## config.mk

```make
export PLATFORM = ihp-sg13g2
export DESIGN_NAME = traffic_phase_timer_flat
export DESIGN_NICKNAME = d
export VERILOG_FILES = /design/src/rtl/traffic_phase_timer_if.sv /design/src/rtl/traffic_phase_timer.sv /design/src/flat_wrapper.sv
export SDC_FILE = /design/constraint.sdc
export NUM_CORES = 1
export LEC_CHECK = 0
export ABC_AREA = 1
export BUFFER_PORTS_ARGS = -buffer_cell sg13g2_buf_2
export CAP_MARGIN = 15
export CORE_AREA = 22 22 85 88
export DETAILED_ROUTE_END_ITERATION = 7
export DIE_AREA = 0 0 107 110
export SYNTH_ARGS = -nofsm -noshare
export SYNTH_HDL_FRONTEND = slang
export SYNTH_SLANG_ARGS = --single-unit
```

## constraint.sdc

```tcl
create_clock -name clk -period 1.2 [get_ports clk]
set_input_delay 0.06 -clock clk [delete_from_list [all_inputs] [get_ports clk]]
set_output_delay 0.06 -clock clk [all_outputs]
set_load 0.05 [all_outputs]
```

## src/rtl/traffic_phase_timer_if.sv

```systemverilog
// Signal bundle between the phase timer and its neighbours: timebase/pedestrian
// inputs toward the timer, phase indications and counter back out.
interface traffic_phase_timer_if #(
    parameter int unsigned CNT_W = 4
) ();
    logic             tick_en;
    logic             hold;
    logic             ped_req;
    logic             swap_tick;
    logic             side;
    logic             yellow;
    logic             all_red;
    logic             ped_ack;
    logic [CNT_W-1:0] remaining;

    // Drives the timebase and requests, observes the phase outputs.
    modport master (
        output tick_en, hold, ped_req,
        input  swap_tick, side, yellow, all_red, ped_ack, remaining
    );

    // The timer itself.
    modport slave (
        input  tick_en, hold, ped_req,
        output swap_tick, side, yellow, all_red, ped_ack, remaining
    );
endinterface

```

## src/rtl/traffic_phase_timer.sv

```systemverilog
// GREEN/YELLOW/ALLRED dwell sequencer feeding the two-direction light controller.
// Optional pedestrian green shortening is built when TRAFFIC_PED_SHORTEN_EN is defined.
module traffic_phase_timer #(
    parameter int unsigned GREEN_TICKS  = 8,
    parameter int unsigned YELLOW_TICKS = 3,
    parameter int unsigned ALLRED_TICKS = 2,
    parameter int unsigned MIN_GREEN    = 3,
    parameter int unsigned CNT_W        = 4
) (
    input logic                  clk,
    input logic                  reset,
    traffic_phase_timer_if.slave bus
);

    localparam logic [1:0] ST_GREEN  = 2'd0;
    localparam logic [1:0] ST_YELLOW = 2'd1;
    localparam logic [1:0] ST_ALLRED = 2'd2;

    // Counter load values: a phase of N ticks starts at N-1 and expires at 0.
    localparam logic [CNT_W-1:0] GREEN_LOAD  = CNT_W'(GREEN_TICKS - 1);
    localparam logic [CNT_W-1:0] YELLOW_LOAD = CNT_W'(YELLOW_TICKS - 1);
    localparam logic [CNT_W-1:0] ALLRED_LOAD = CNT_W'(ALLRED_TICKS - 1);
    localparam logic [CNT_W-1:0] MIN_LOAD    = CNT_W'(MIN_GREEN - 1);
    localparam logic [CNT_W-1:0] CNT_ONE     = CNT_W'(1);

    logic [1:0]       state;
    logic [1:0]       state_nx;
    logic [CNT_W-1:0] remaining;
    logic [CNT_W-1:0] remaining_nx;
    logic             side;
    logic             side_nx;
    logic             swap_tick;
    logic             swap_tick_nx;
    logic             yellow;
    logic             yellow_nx;
    logic             all_red;
    logic             all_red_nx;
    logic             ped_ack;
    logic             ped_ack_nx;

    logic             en;
    logic             expire;
    logic             shorten;

    assign en     = bus.tick_en & ~bus.hold;
    assign expire = en && (remaining == '0);

`ifdef TRAFFIC_PED_SHORTEN_EN
    // A pending request only ever pulls the green end closer, never later.
    assign shorten = ped_ack && (remaining > MIN_LOAD);
`else
    logic unused_ped_req;
    assign unused_ped_req = bus.ped_req;
    assign shorten        = 1'b0;
`endif

    // Next-state and next-output decode.
    always_comb begin
        state_nx     = state;
        remaining_nx = remaining;
        side_nx      = side;
        swap_tick_nx = 1'b0;
        ped_ack_nx   = ped_ack;

        case (state)
            ST_GREEN: begin
                if (expire) begin
                    state_nx     = ST_YELLOW;
                    remaining_nx = YELLOW_LOAD;
                end else if (en) begin
                    remaining_nx = shorten ? MIN_LOAD : (remaining - CNT_ONE);
                end
            end
            ST_YELLOW: begin
                if (expire) begin
                    state_nx     = ST_ALLRED;
                    remaining_nx = ALLRED_LOAD;
                end else if (en) begin
                    remaining_nx = remaining - CNT_ONE;
                end
            end
            ST_ALLRED: begin
                if (expire) begin
                    state_nx     = ST_GREEN;
                    remaining_nx = GREEN_LOAD;
                    side_nx      = ~side;
                    swap_tick_nx = 1'b1;
                end else if (en) begin
                    remaining_nx = remaining - CNT_ONE;
                end
            end
            default: begin
                state_nx     = ST_GREEN;
                remaining_nx = GREEN_LOAD;
            end
        endcase

        yellow_nx  = (state_nx == ST_YELLOW);
        all_red_nx = (state_nx == ST_ALLRED);

`ifdef TRAFFIC_PED_SHORTEN_EN
        // Green ending retires the request; a request on that same clock survives.
        if ((state == ST_GREEN) && expire) begin
            ped_ack_nx = 1'b0;
        end
        if (bus.ped_req) begin
            ped_ack_nx = 1'b1;
        end
`else
        ped_ack_nx = 1'b0;
`endif
    end

    always_ff @(posedge clk or negedge reset) begin
        if (!reset) begin
            state     <= ST_GREEN;
            remaining <= GREEN_LOAD;
            side      <= 1'b0;
            swap_tick <= 1'b0;
            yellow    <= 1'b0;
            all_red   <= 1'b0;
            ped_ack   <= 1'b0;
        end else begin
            state     <= state_nx;
            remaining <= remaining_nx;
            side      <= side_nx;
            swap_tick <= swap_tick_nx;
            yellow    <= yellow_nx;
            all_red   <= all_red_nx;
            ped_ack   <= ped_ack_nx;
        end
    end

    assign bus.remaining = remaining;
    assign bus.side      = side;
    assign bus.swap_tick = swap_tick;
    assign bus.yellow    = yellow;
    assign bus.all_red   = all_red;
    assign bus.ped_ack   = ped_ack;

endmodule
```

## src/flat_wrapper.sv

```systemverilog
// flat-port wrapper written by rule: the top's interface ports become plain ports
module traffic_phase_timer_flat 
#(
    parameter int unsigned GREEN_TICKS  = 8,
    parameter int unsigned YELLOW_TICKS = 3,
    parameter int unsigned ALLRED_TICKS = 2,
    parameter int unsigned MIN_GREEN    = 3,
    parameter int unsigned CNT_W        = 4
)
  (clk, reset, bus_tick_en, bus_hold, bus_ped_req, bus_swap_tick, bus_side, bus_yellow, bus_all_red, bus_ped_ack, bus_remaining);
  traffic_phase_timer_if #(.CNT_W(CNT_W)) bus_i ();
  input logic clk;
  input logic reset;
  input wire logic [$bits(bus_i.tick_en)-1:0] bus_tick_en;
  input wire logic [$bits(bus_i.hold)-1:0] bus_hold;
  input wire logic [$bits(bus_i.ped_req)-1:0] bus_ped_req;
  output wire logic [$bits(bus_i.swap_tick)-1:0] bus_swap_tick;
  output wire logic [$bits(bus_i.side)-1:0] bus_side;
  output wire logic [$bits(bus_i.yellow)-1:0] bus_yellow;
  output wire logic [$bits(bus_i.all_red)-1:0] bus_all_red;
  output wire logic [$bits(bus_i.ped_ack)-1:0] bus_ped_ack;
  output wire logic [$bits(bus_i.remaining)-1:0] bus_remaining;
  assign bus_i.tick_en = bus_tick_en;
  assign bus_i.hold = bus_hold;
  assign bus_i.ped_req = bus_ped_req;
  assign bus_swap_tick = bus_i.swap_tick;
  assign bus_side = bus_i.side;
  assign bus_yellow = bus_i.yellow;
  assign bus_all_red = bus_i.all_red;
  assign bus_ped_ack = bus_i.ped_ack;
  assign bus_remaining = bus_i.remaining;
  traffic_phase_timer #(.GREEN_TICKS(GREEN_TICKS), .YELLOW_TICKS(YELLOW_TICKS), .ALLRED_TICKS(ALLRED_TICKS), .MIN_GREEN(MIN_GREEN), .CNT_W(CNT_W)) u_core (.clk(clk), .reset(reset), .bus(bus_i));
endmodule
```

==> results of run 1 <==
[report_power, final]
| group | internal (mW) | total (mW) | switching, mW |
|---|---|---|---|
| clock | 0.0494 | 0.105 | 0.0558 |
| sequential | 0.481 | 0.515 | 0.0338 |
| combinational | 0.103 | 0.376 | 0.273 |
| total | 0.633 | 0.996 | 0.362 |
[metal layers]
| layer | up-vias | wire, um | GRT usage [%] |
|---|---|---|---|
| Metal4 | 0 | 23 | 0 |
| Metal5 | - | 0 | 0 |
| Metal1 | 178 | - | - |
| Metal2 | 150 | 761 | 5.19 |
| Metal3 | 8 | 602 | 2.68 |
[path summary, 6_finish.rpt]
kind | slack, ns | endpoint | start
worst max-delay path | 0.14 | u_core.bus.all_red$_DFF_PN0_ | u_core.bus.remaining[0]$_DFF_PN1_
worst min-delay path | 0.16 | u_core.bus.all_red$_DFF_PN0_ | reset
worst max register to register | 0.14 | u_core.bus.all_red$_DFF_PN0_ | u_core.bus.remaining[0]$_DFF_PN1_
worst min register to register | 0.31 | u_core.bus.side$_DFFE_PN0P_ | u_core.bus.side$_DFFE_PN0P_
max in group asynchronous | 1.02 | u_core.bus.remaining[1]$_DFF_PN1_ | reset
min in group clk | 0.19 | u_core.bus.remaining[0]$_DFF_PN1_ | bus_tick_en
[cell families after synthesis]
logic type	after synthesis
other	1
AOI/OAI and AO/OA	6
and+or+nand+nor	19
DFF	8
buffers and inverters	12
xor gates and xnor gates	1
[stage by stage]
stage	cell area, um2	utilization (%)	worst slack [ns]
floorplan	709	-	0.315
global placement	802	19.8	0.224
detailed placement	802	19.8	0.169
CTS	829	20.5	0.152
global route	829	20.5	0.0154
finish	829	20.5	0.135
[registers in the layout, summed over array words and instances, names as in the netlist]
signal / cells
u_core.bus.swap_tick: 1
u_core.bus.yellow: 1
u_core.bus.all_red: 1
u_core.bus.side: 1
u_core.bus.remaining: 4
[synth_stat cells]
cell type  instances
o21ai_1            3
a21oi_1            3
inv_4              1
nor3_2             1
nor2_1             4
inv_1             10
nor3_1             1
buf_1              1
dfrbpq_1           8
nand2_1            6
nand3_1            4
nand4_1            2
tielo              1
xnor2_1            1
nand3b_1           1
[layout make-up]
cell class              instances  area (um2)
tie cells                       1        7.26
multi-input cells              26         238
flip-flops and latches          8         392
clock buffers                   3        27.2
repair buffers                 11        99.8
fillers                       302        3210
inverters                      11        65.3
==> flow_summary.json, run 1 <==
{
  "final_cell_mix": "14 x buf_2, 10 x inv_1, 8 x dfrbpq_1",
  "synth-xor-area-share_pct": 2.05,
  "synth_area_leaders": "dfrbpq_1 55%, inv_1 7.7%, nand2_1 6.1%, nand3_1 5.1%, nor2_1 4.1%",
  "area_delta_synth_final_pct": 16.9,
  "synth_comb_area_leader": "simple AND/OR/NAND/NOR gates",
  "cts_tree": "done",
  "fanout_violations": 0,
  "synth_top_area_share_pct": 55.2,
  "vias_per_cell": 5.60,
  "place_inst": 57,
  "n_antenna_cell": 0,
  "grt_pass1_vias": 353,
  "hold_viol": 0,
  "rsz0062_at_grt": "false",
  "period_needed_ns": 1.06,
  "critPathBufInv": 0,
  "crit_path_start_kind": "register",
  "stdcell_count": 60,
  "criticalPathCategory": "reg2reg",
  "fmax_mhz": 939,
  "fp.dieH_um": 110,
  "post-route-period-util_pct": 88.7,
  "wl_per_cell_um": 23.1,
  "cts_buffers": 3,
  "hpwl_um": 1110,
  "ctsLongestPathBuffers": 2,
  "hold_buffers": 0,
  "cp.required_ns": 1.22,
  "crit_family": "simple AND/OR/NAND/NOR gates",
  "fin_setup_tns_ns": 0,
  "vias": 336,
  "worst_pin_slew_ns": 0.256,
  "taps": 0,
  "cts_root_buffer": "buf_2",
  "die_w_um": 107,
  "h-tree-depth": 1,
  "nets": 67,
  "synth_compound_area_share_pct": 7.67,
  "final_common_cell": "buf_2",
  "finalPower_mw": 0.996,
  "cp_slowest_cell": "nor3_2",
  "end_kind": "register",
  "arrival_ns": 1.09,
  "grt_pass1_wl_um": 2200,
  "postCtsSetupBuffers": 0,
  "cp_cell_sequence": "nand3_1 > nor3_2 > nand2_1 > o21ai_1",
  "track_usage_pct": 1.90,
  "drv_cap": 0,
  "drc": 0,
  "yosysTopAreaCell": "dfrbpq_1",
  "r2r_cells": 4,
  "drv_slew": 0,
  "num_io_pins": 14,
  "dieArea_um2": 11800,
  "cts.reportedPaths.clkPinSlew_ns": 0.05,
  "grt_max_degree": 9,
  "gp_congestion": 0.462,
  "critPathMaxStageDelay_ns": 0.26,
  "crit_fanout": 8,
  "setup_viol": 0,
  "yosysUniqueCellTypes": 15,
  "synthCells": 47,
  "dr.pass1.iters": 4,
  "drt-initial-drc-count": 50,
  "port-buffer-count": 11,
  "netlist_area_um2": 709,
  "synth.net_count": 52,
  "synth_mux_area_share_pct": 0,
  "ys_ff_latch": 8,
  "finalHoldWorstSlack_ns": 0.162,
  "wirelength_um": 1390,
  "ir_drop_mv": 2.64,
  "grt_overflow": 0,
  "cts_sinks": 8,
  "power_density_nw_per_um2": 1200,
  "ys_warn_count": 1,
  "drive_gt1_share_pct": 26.7,
  "antenna_found_initial": 0,
  "avgSynthCellArea_um2": 15.1,
  "hp-class": "in2async",
  "rows": 17,
  "ant_nets": 0,
  "cts_resized": 0,
  "initial_core_util_pct": 17.6,
  "core_um2": 4040,
  "leakage_nw": 201,
  "status": "complete, no violations",
  "synth-simple-area-share_pct": 23.8,
  "skew_ns": 0.00194,
  "seq_area_frac_synth_pct": 55.2,
  "clkLatencyLatePin_ns": 0.15,
  "cp.depth": 4,
  "slew_headroom_pct": 89.8
}
(Power assumes the default switching activity.)
==> inputs of run 2 (changes only) <==
--- a/config.mk
+++ b/config.mk
@@ -6,11 +6,12 @@
 export NUM_CORES = 1
 export LEC_CHECK = 0
 export ABC_AREA = 1
-export BUFFER_PORTS_ARGS = -buffer_cell sg13g2_buf_2
 export CAP_MARGIN = 15
 export CORE_AREA = 22 22 85 88
 export DETAILED_ROUTE_END_ITERATION = 7
 export DIE_AREA = 0 0 107 110
+export DONT_BUFFER_PORTS = 1
+export MAX_ROUTING_LAYER = Metal4
 export SYNTH_ARGS = -nofsm -noshare
 export SYNTH_HDL_FRONTEND = slang
 export SYNTH_SLANG_ARGS = --single-unit
==> flow_summary.json, run 2 (same netlist as run 1, synthesis figures left out) <==
{
  "fanout_violations": 0,
  "num_io_pins": 14,
  "ant_nets": 0,
  "rows": 17,
  "grt_pass1_wl_um": 2170,
  "vias_per_cell": 5.67,
  "hold_end": "u_core.bus.remaining[0]$_DFF_PN1_",
  "reg2reg_from": "u_core.bus.remaining[0]$_DFF_PN1_",
  "final_cell_mix": "10 x inv_1, 8 x dfrbpq_1, 6 x nand2_1",
  "crit_path_start_kind": "register",
  "ir_drop_mv": 1.29,
  "period_needed_ns": 1.02,
  "h-tree-depth": 1,
  "drv_cap": 0,
  "leakage_nw": 203,
  "cts_sinks": 8,
  "ff2ff_setup_slack_ns": 0.18,
  "setup_viol": 0,
  "hold_viol": 0,
  "grt_overflow": 0,
  "r2r-end": "u_core.bus.all_red$_DFF_PN0_",
  "end_kind": "register",
  "largest_register_ff_count": 4,
  "worst_pin_slew_ns": 0.263,
  "nets": 64,
  "cts_root_buffer": "buf_2",
  "drc": 0,
  "cp.required_ns": 1.23,
  "cts_buffers": 3,
  "cts.reportedPaths.clkPinSlew_ns": 0.05,
  "hold_buffers": 2,
  "criticalPathCategory": "reg2reg",
  "finalPower_mw": 0.966,
  "crit_fanout": 8,
  "antenna_found_initial": 0,
  "gp_congestion": 0.564,
  "cp_cell_sequence": "nand3_1 > nor3_2 > nand2_1 > o21ai_1",
  "core_um2": 4040,
  "fp.dieH_um": 110,
  "wl_per_cell_um": 24.5,
  "hpwl_um": 1100,
  "wirelength_um": 1400,
  "dieArea_um2": 11800,
  "final_common_cell": "inv_1",
  "drt-initial-drc-count": 20,
  "drive_gt1_share_pct": 8.77,
  "critPathMaxStageDelay_ns": 0.25,
  "post-route-period-util_pct": 85.3,
  "dr.pass1.iters": 3,
  "cts_resized": 0,
  "slew_headroom_pct": 89.5,
  "status": "complete, no violations",
  "nFillCells": 296,
  "ctsLongestPathBuffers": 2,
  "die_w_um": 107,
  "cts_tree": "done",
  "taps": 0,
  "holdPathStages": 3,
  "top_register": "u_core.bus.remaining",
  "fin_setup_tns_ns": 0,
  "port-buffer-count": 0,
  "rsz0062_at_grt": "false",
  "postCtsSetupBuffers": 0,
  "grt_max_degree": 9,
  "cp_slowest_cell": "nor3_2",
  "initial_core_util_pct": 17.6,
  "area_delta_synth_final_pct": 14.8,
  "n_antenna_cell": 0,
  "fmax_mhz": 977,
  "clkLatencyLatePin_ns": 0.15,
  "arrival_ns": 1.05,
  "cp-startpoint": "u_core.bus.remaining[0]$_DFF_PN1_",
  "r2r_cells": 4,
  "track_usage_pct": 2.61,
  "hp-class": "in2reg",
  "min-delay-start": "bus_tick_en",
  "skew_ns": 0.00419,
  "grt_pass1_vias": 346,
  "vias": 323,
  "power_density_nw_per_um2": 1190,
  "drv_slew": 0
}
[run 2: cell count changes in the layout (fill, tap and decap cells not counted), sizes merged]
| cell | change |
|---|---|
| dlygate4sd3 | +3 |
| buf | -6 |
[run 2: final cells by class]
| type | count | area, um2 | area share (%) |
|---|---|---|---|
| Clock buffer | 3 | 27.2 | 3.34 |
| Inverter | 11 | 65.3 | 8.02 |
| Multi-Input combinational cell | 26 | 238 | 29.2 |
| Sequential cell | 8 | 392 | 48.1 |
| Tie cell | 1 | 7.26 | 0.891 |
| Timing Repair Buffer | 8 | 85.3 | 10.5 |
[run 2: metrics by stage]
step	util, %	hold slack [ns]	instances	area (um2)	setup WS [ns]
floorplan	-	0.157	47	709	0.315
global placement	18.3	0.163	51	738	0.229
detailed placement	18.3	0.163	51	738	0.172
CTS	19.8	0.000139	56	798	0.151
global route	20.2	0.121	57	815	0.0373
finish	20.2	0.124	57	815	0.176
[run 2: worst max path at each step]
stage,cells past startpoint,end
after floorplan,5,u_core.bus.yellow$_DFF_PN0_
after global placement,4,u_core.bus.all_red$_DFF_PN0_
after detailed placement,4,u_core.bus.all_red$_DFF_PN0_
after CTS,4,u_core.bus.all_red$_DFF_PN0_
after global routing,5,u_core.bus.yellow$_DFF_PN0_
final,4,u_core.bus.all_red$_DFF_PN0_
[run 2: critical path, delay by kind of cell, from the launching register on]
| family | cells | cell delay, ns |
|---|---|---|
| and+or+nand+nor | 3 | 0.59 |
| AOI/OAI and AO/OA | 1 | 0.11 |
| DFF | 1 | 0.20 |
[run 2: power by group]
group / internal (mW) / switching (mW)
Combinational: 0.0805 / 0.257
Sequential: 0.481 / 0.0415
Clock: 0.0494 / 0.0563
Total: 0.611 / 0.355
[run 2: routing by layer]
layer   track usage [%]  up-vias  routed length (um)
Metal1                -      176                   -
Metal2             5.02      145                 745
Metal3             2.77        2                 648
Metal4                0        0                   2
Metal5                -        -                   0
==> inputs of run 3 (changes only) <==
==> constraint.sdc (replaced) <==
create_clock -name clk -period 1.2 [get_ports clk]
set_input_delay 0.06 -clock clk [delete_from_list [all_inputs] [get_ports clk]]
set_output_delay 0.06 -clock clk [all_outputs]
set_load 0.01 [all_outputs]
==> flow_summary.json, run 3 (same netlist as run 1, synthesis figures left out) <==
{
  "fmax_mhz": 974,
  "status": "complete, no violations",
  "wl_per_cell_um": 26.2,
  "area_delta_synth_final_pct": 5.12,
  "final_common_cell": "inv_1",
  "cts_resized": 0,
  "grt-busiest-layer": "Metal2",
  "num_io_pins": 14,
  "nFillCells": 305,
  "cts_tree": "done",
  "end_kind": "register",
  "rsz0062_at_grt": "false",
  "setup_viol": 0,
  "metal2_usage_pct": 5.19,
  "grt_pass1_wl_um": 2100,
  "ctsLongestPathBuffers": 2,
  "drv_slew": 0,
  "post-route-period-util_pct": 85.5,
  "port-buffer-count": 0,
  "grt_max_degree": 9,
  "pre_cts_ws_ns": 0.188,
  "ant_nets": 0,
  "drv_cap": 0,
  "hpwl_um": 1060,
  "dieArea_um2": 11800,
  "hp-class": "in2reg",
  "cts_root_buffer": "buf_2",
  "setup_slack_ns": 0.173,
  "arrival_ns": 1.05,
  "grt_pass1_vias": 308,
  "grt_overflow": 0,
  "leakage_nw": 205,
  "gp_congestion": 0.563,
  "criticalPathCategory": "reg2reg",
  "hold_viol": 0,
  "slew_headroom_pct": 89.7,
  "die_w_um": 107,
  "final_cell_mix": "10 x inv_1, 8 x dfrbpq_1, 6 x nand2_1",
  "taps": 0,
  "crit_fanout": 8,
  "drive_gt1_share_pct": 10.0,
  "core_um2": 4040,
  "rows": 17,
  "initial_core_util_pct": 17.6,
  "drc": 0,
  "grtUsagemetal4_pct": 0,
  "vias": 300,
  "worst_pin_slew_ns": 0.259,
  "finalPower_mw": 0.806,
  "wirelength_um": 1310,
  "crit_path_start_kind": "register",
  "dr.pass1.iters": 4,
  "nets": 57,
  "cts_sinks": 8,
  "largest_register_ff_count": 4,
  "cp.required_ns": 1.23,
  "top_register": "u_core.bus.remaining",
  "drt-initial-drc-count": 63,
  "finalHoldWorstSlack_ns": 0.116,
  "clkLatencyLatePin_ns": 0.15,
  "fanout_violations": 0,
  "use_metal3_pct": 2.48,
  "n_antenna_cell": 0,
  "antenna_found_initial": 0,
  "period_needed_ns": 1.03,
  "ir_drop_mv": 0.874,
  "cts.reportedPaths.clkPinSlew_ns": 0.05,
  "track_usage_pct": 2.55,
  "fp.dieH_um": 110,
  "power_density_nw_per_um2": 1080,
  "cts_buffers": 3,
  "h-tree-depth": 1,
  "fin_setup_tns_ns": 0,
  "skew_ns": 0.00258,
  "vias_per_cell": 6.00
}
[run 3: cell count changes in the layout (fill, tap and decap cells not counted), sizes merged]
cell         change
buf              -5
dlygate4sd3      -2
[run 3: layer usage]
layer   wire [um]  share of wire, %
Metal5          0                 0
Metal4         26               2.0
Metal3        581                44
Metal2        704                54
[run 3: final cells by class]
class	instances	area [um2]	share of cell area (%)
Sequential cell	8	392	52.6
Timing Repair Buffer	1	16.3	2.19
Clock buffer	3	27.2	3.65
Tie cell	1	7.26	0.973
Multi-Input combinational cell	26	238	31.9
Inverter	11	65.3	8.76
[run 3: per-stage QoR]
| step | util (%) | instances | area [um2] |
|---|---|---|---|
| after CTS | 18.1 | 49 | 729 |
| after global placement | 17.4 | 46 | 702 |
| after floorplan | - | 47 | 709 |
| final | 18.5 | 50 | 746 |
| after detailed placement | 17.4 | 46 | 702 |
| after global routing | 18.5 | 50 | 746 |
[run 3: worst paths after layout]
path	end	slack (ns)	start	cells after the start
max in group asynchronous	u_core.bus.remaining[1]$_DFF_PN1_	0.61	reset	1
setup reg to reg	u_core.bus.all_red$_DFF_PN0_	0.17	u_core.bus.remaining[0]$_DFF_PN1_	4
hold reg to reg	u_core.bus.side$_DFFE_PN0P_	0.34	u_core.bus.side$_DFFE_PN0P_	2
min in group asynchronous	u_core.bus.all_red$_DFF_PN0_	0.56	reset	1
setup / recovery	u_core.bus.all_red$_DFF_PN0_	0.17	u_core.bus.remaining[0]$_DFF_PN1_	4
hold / removal	u_core.bus.remaining[0]$_DFF_PN1_	0.12	bus_tick_en	3
[run 3: what timing repair did]
item | in CTS | in global routing
setup buffers | 0 | 0
hold buffers | 0 | 1
endpoints found under the hold margin | 0 | 8
[run 3: critical path: stages (launching register included)]
cell      delay (ns)
dfrbpq_1        0.20
nand3_1         0.18
nor3_2          0.26
nand2_1         0.16
o21ai_1         0.11
[run 3: where the power goes]
part	switching (mW)	total, mW	internal, mW
registers	0.0488	0.530	0.481
clock network	0.0547	0.104	0.0494
logic	0.115	0.172	0.0571
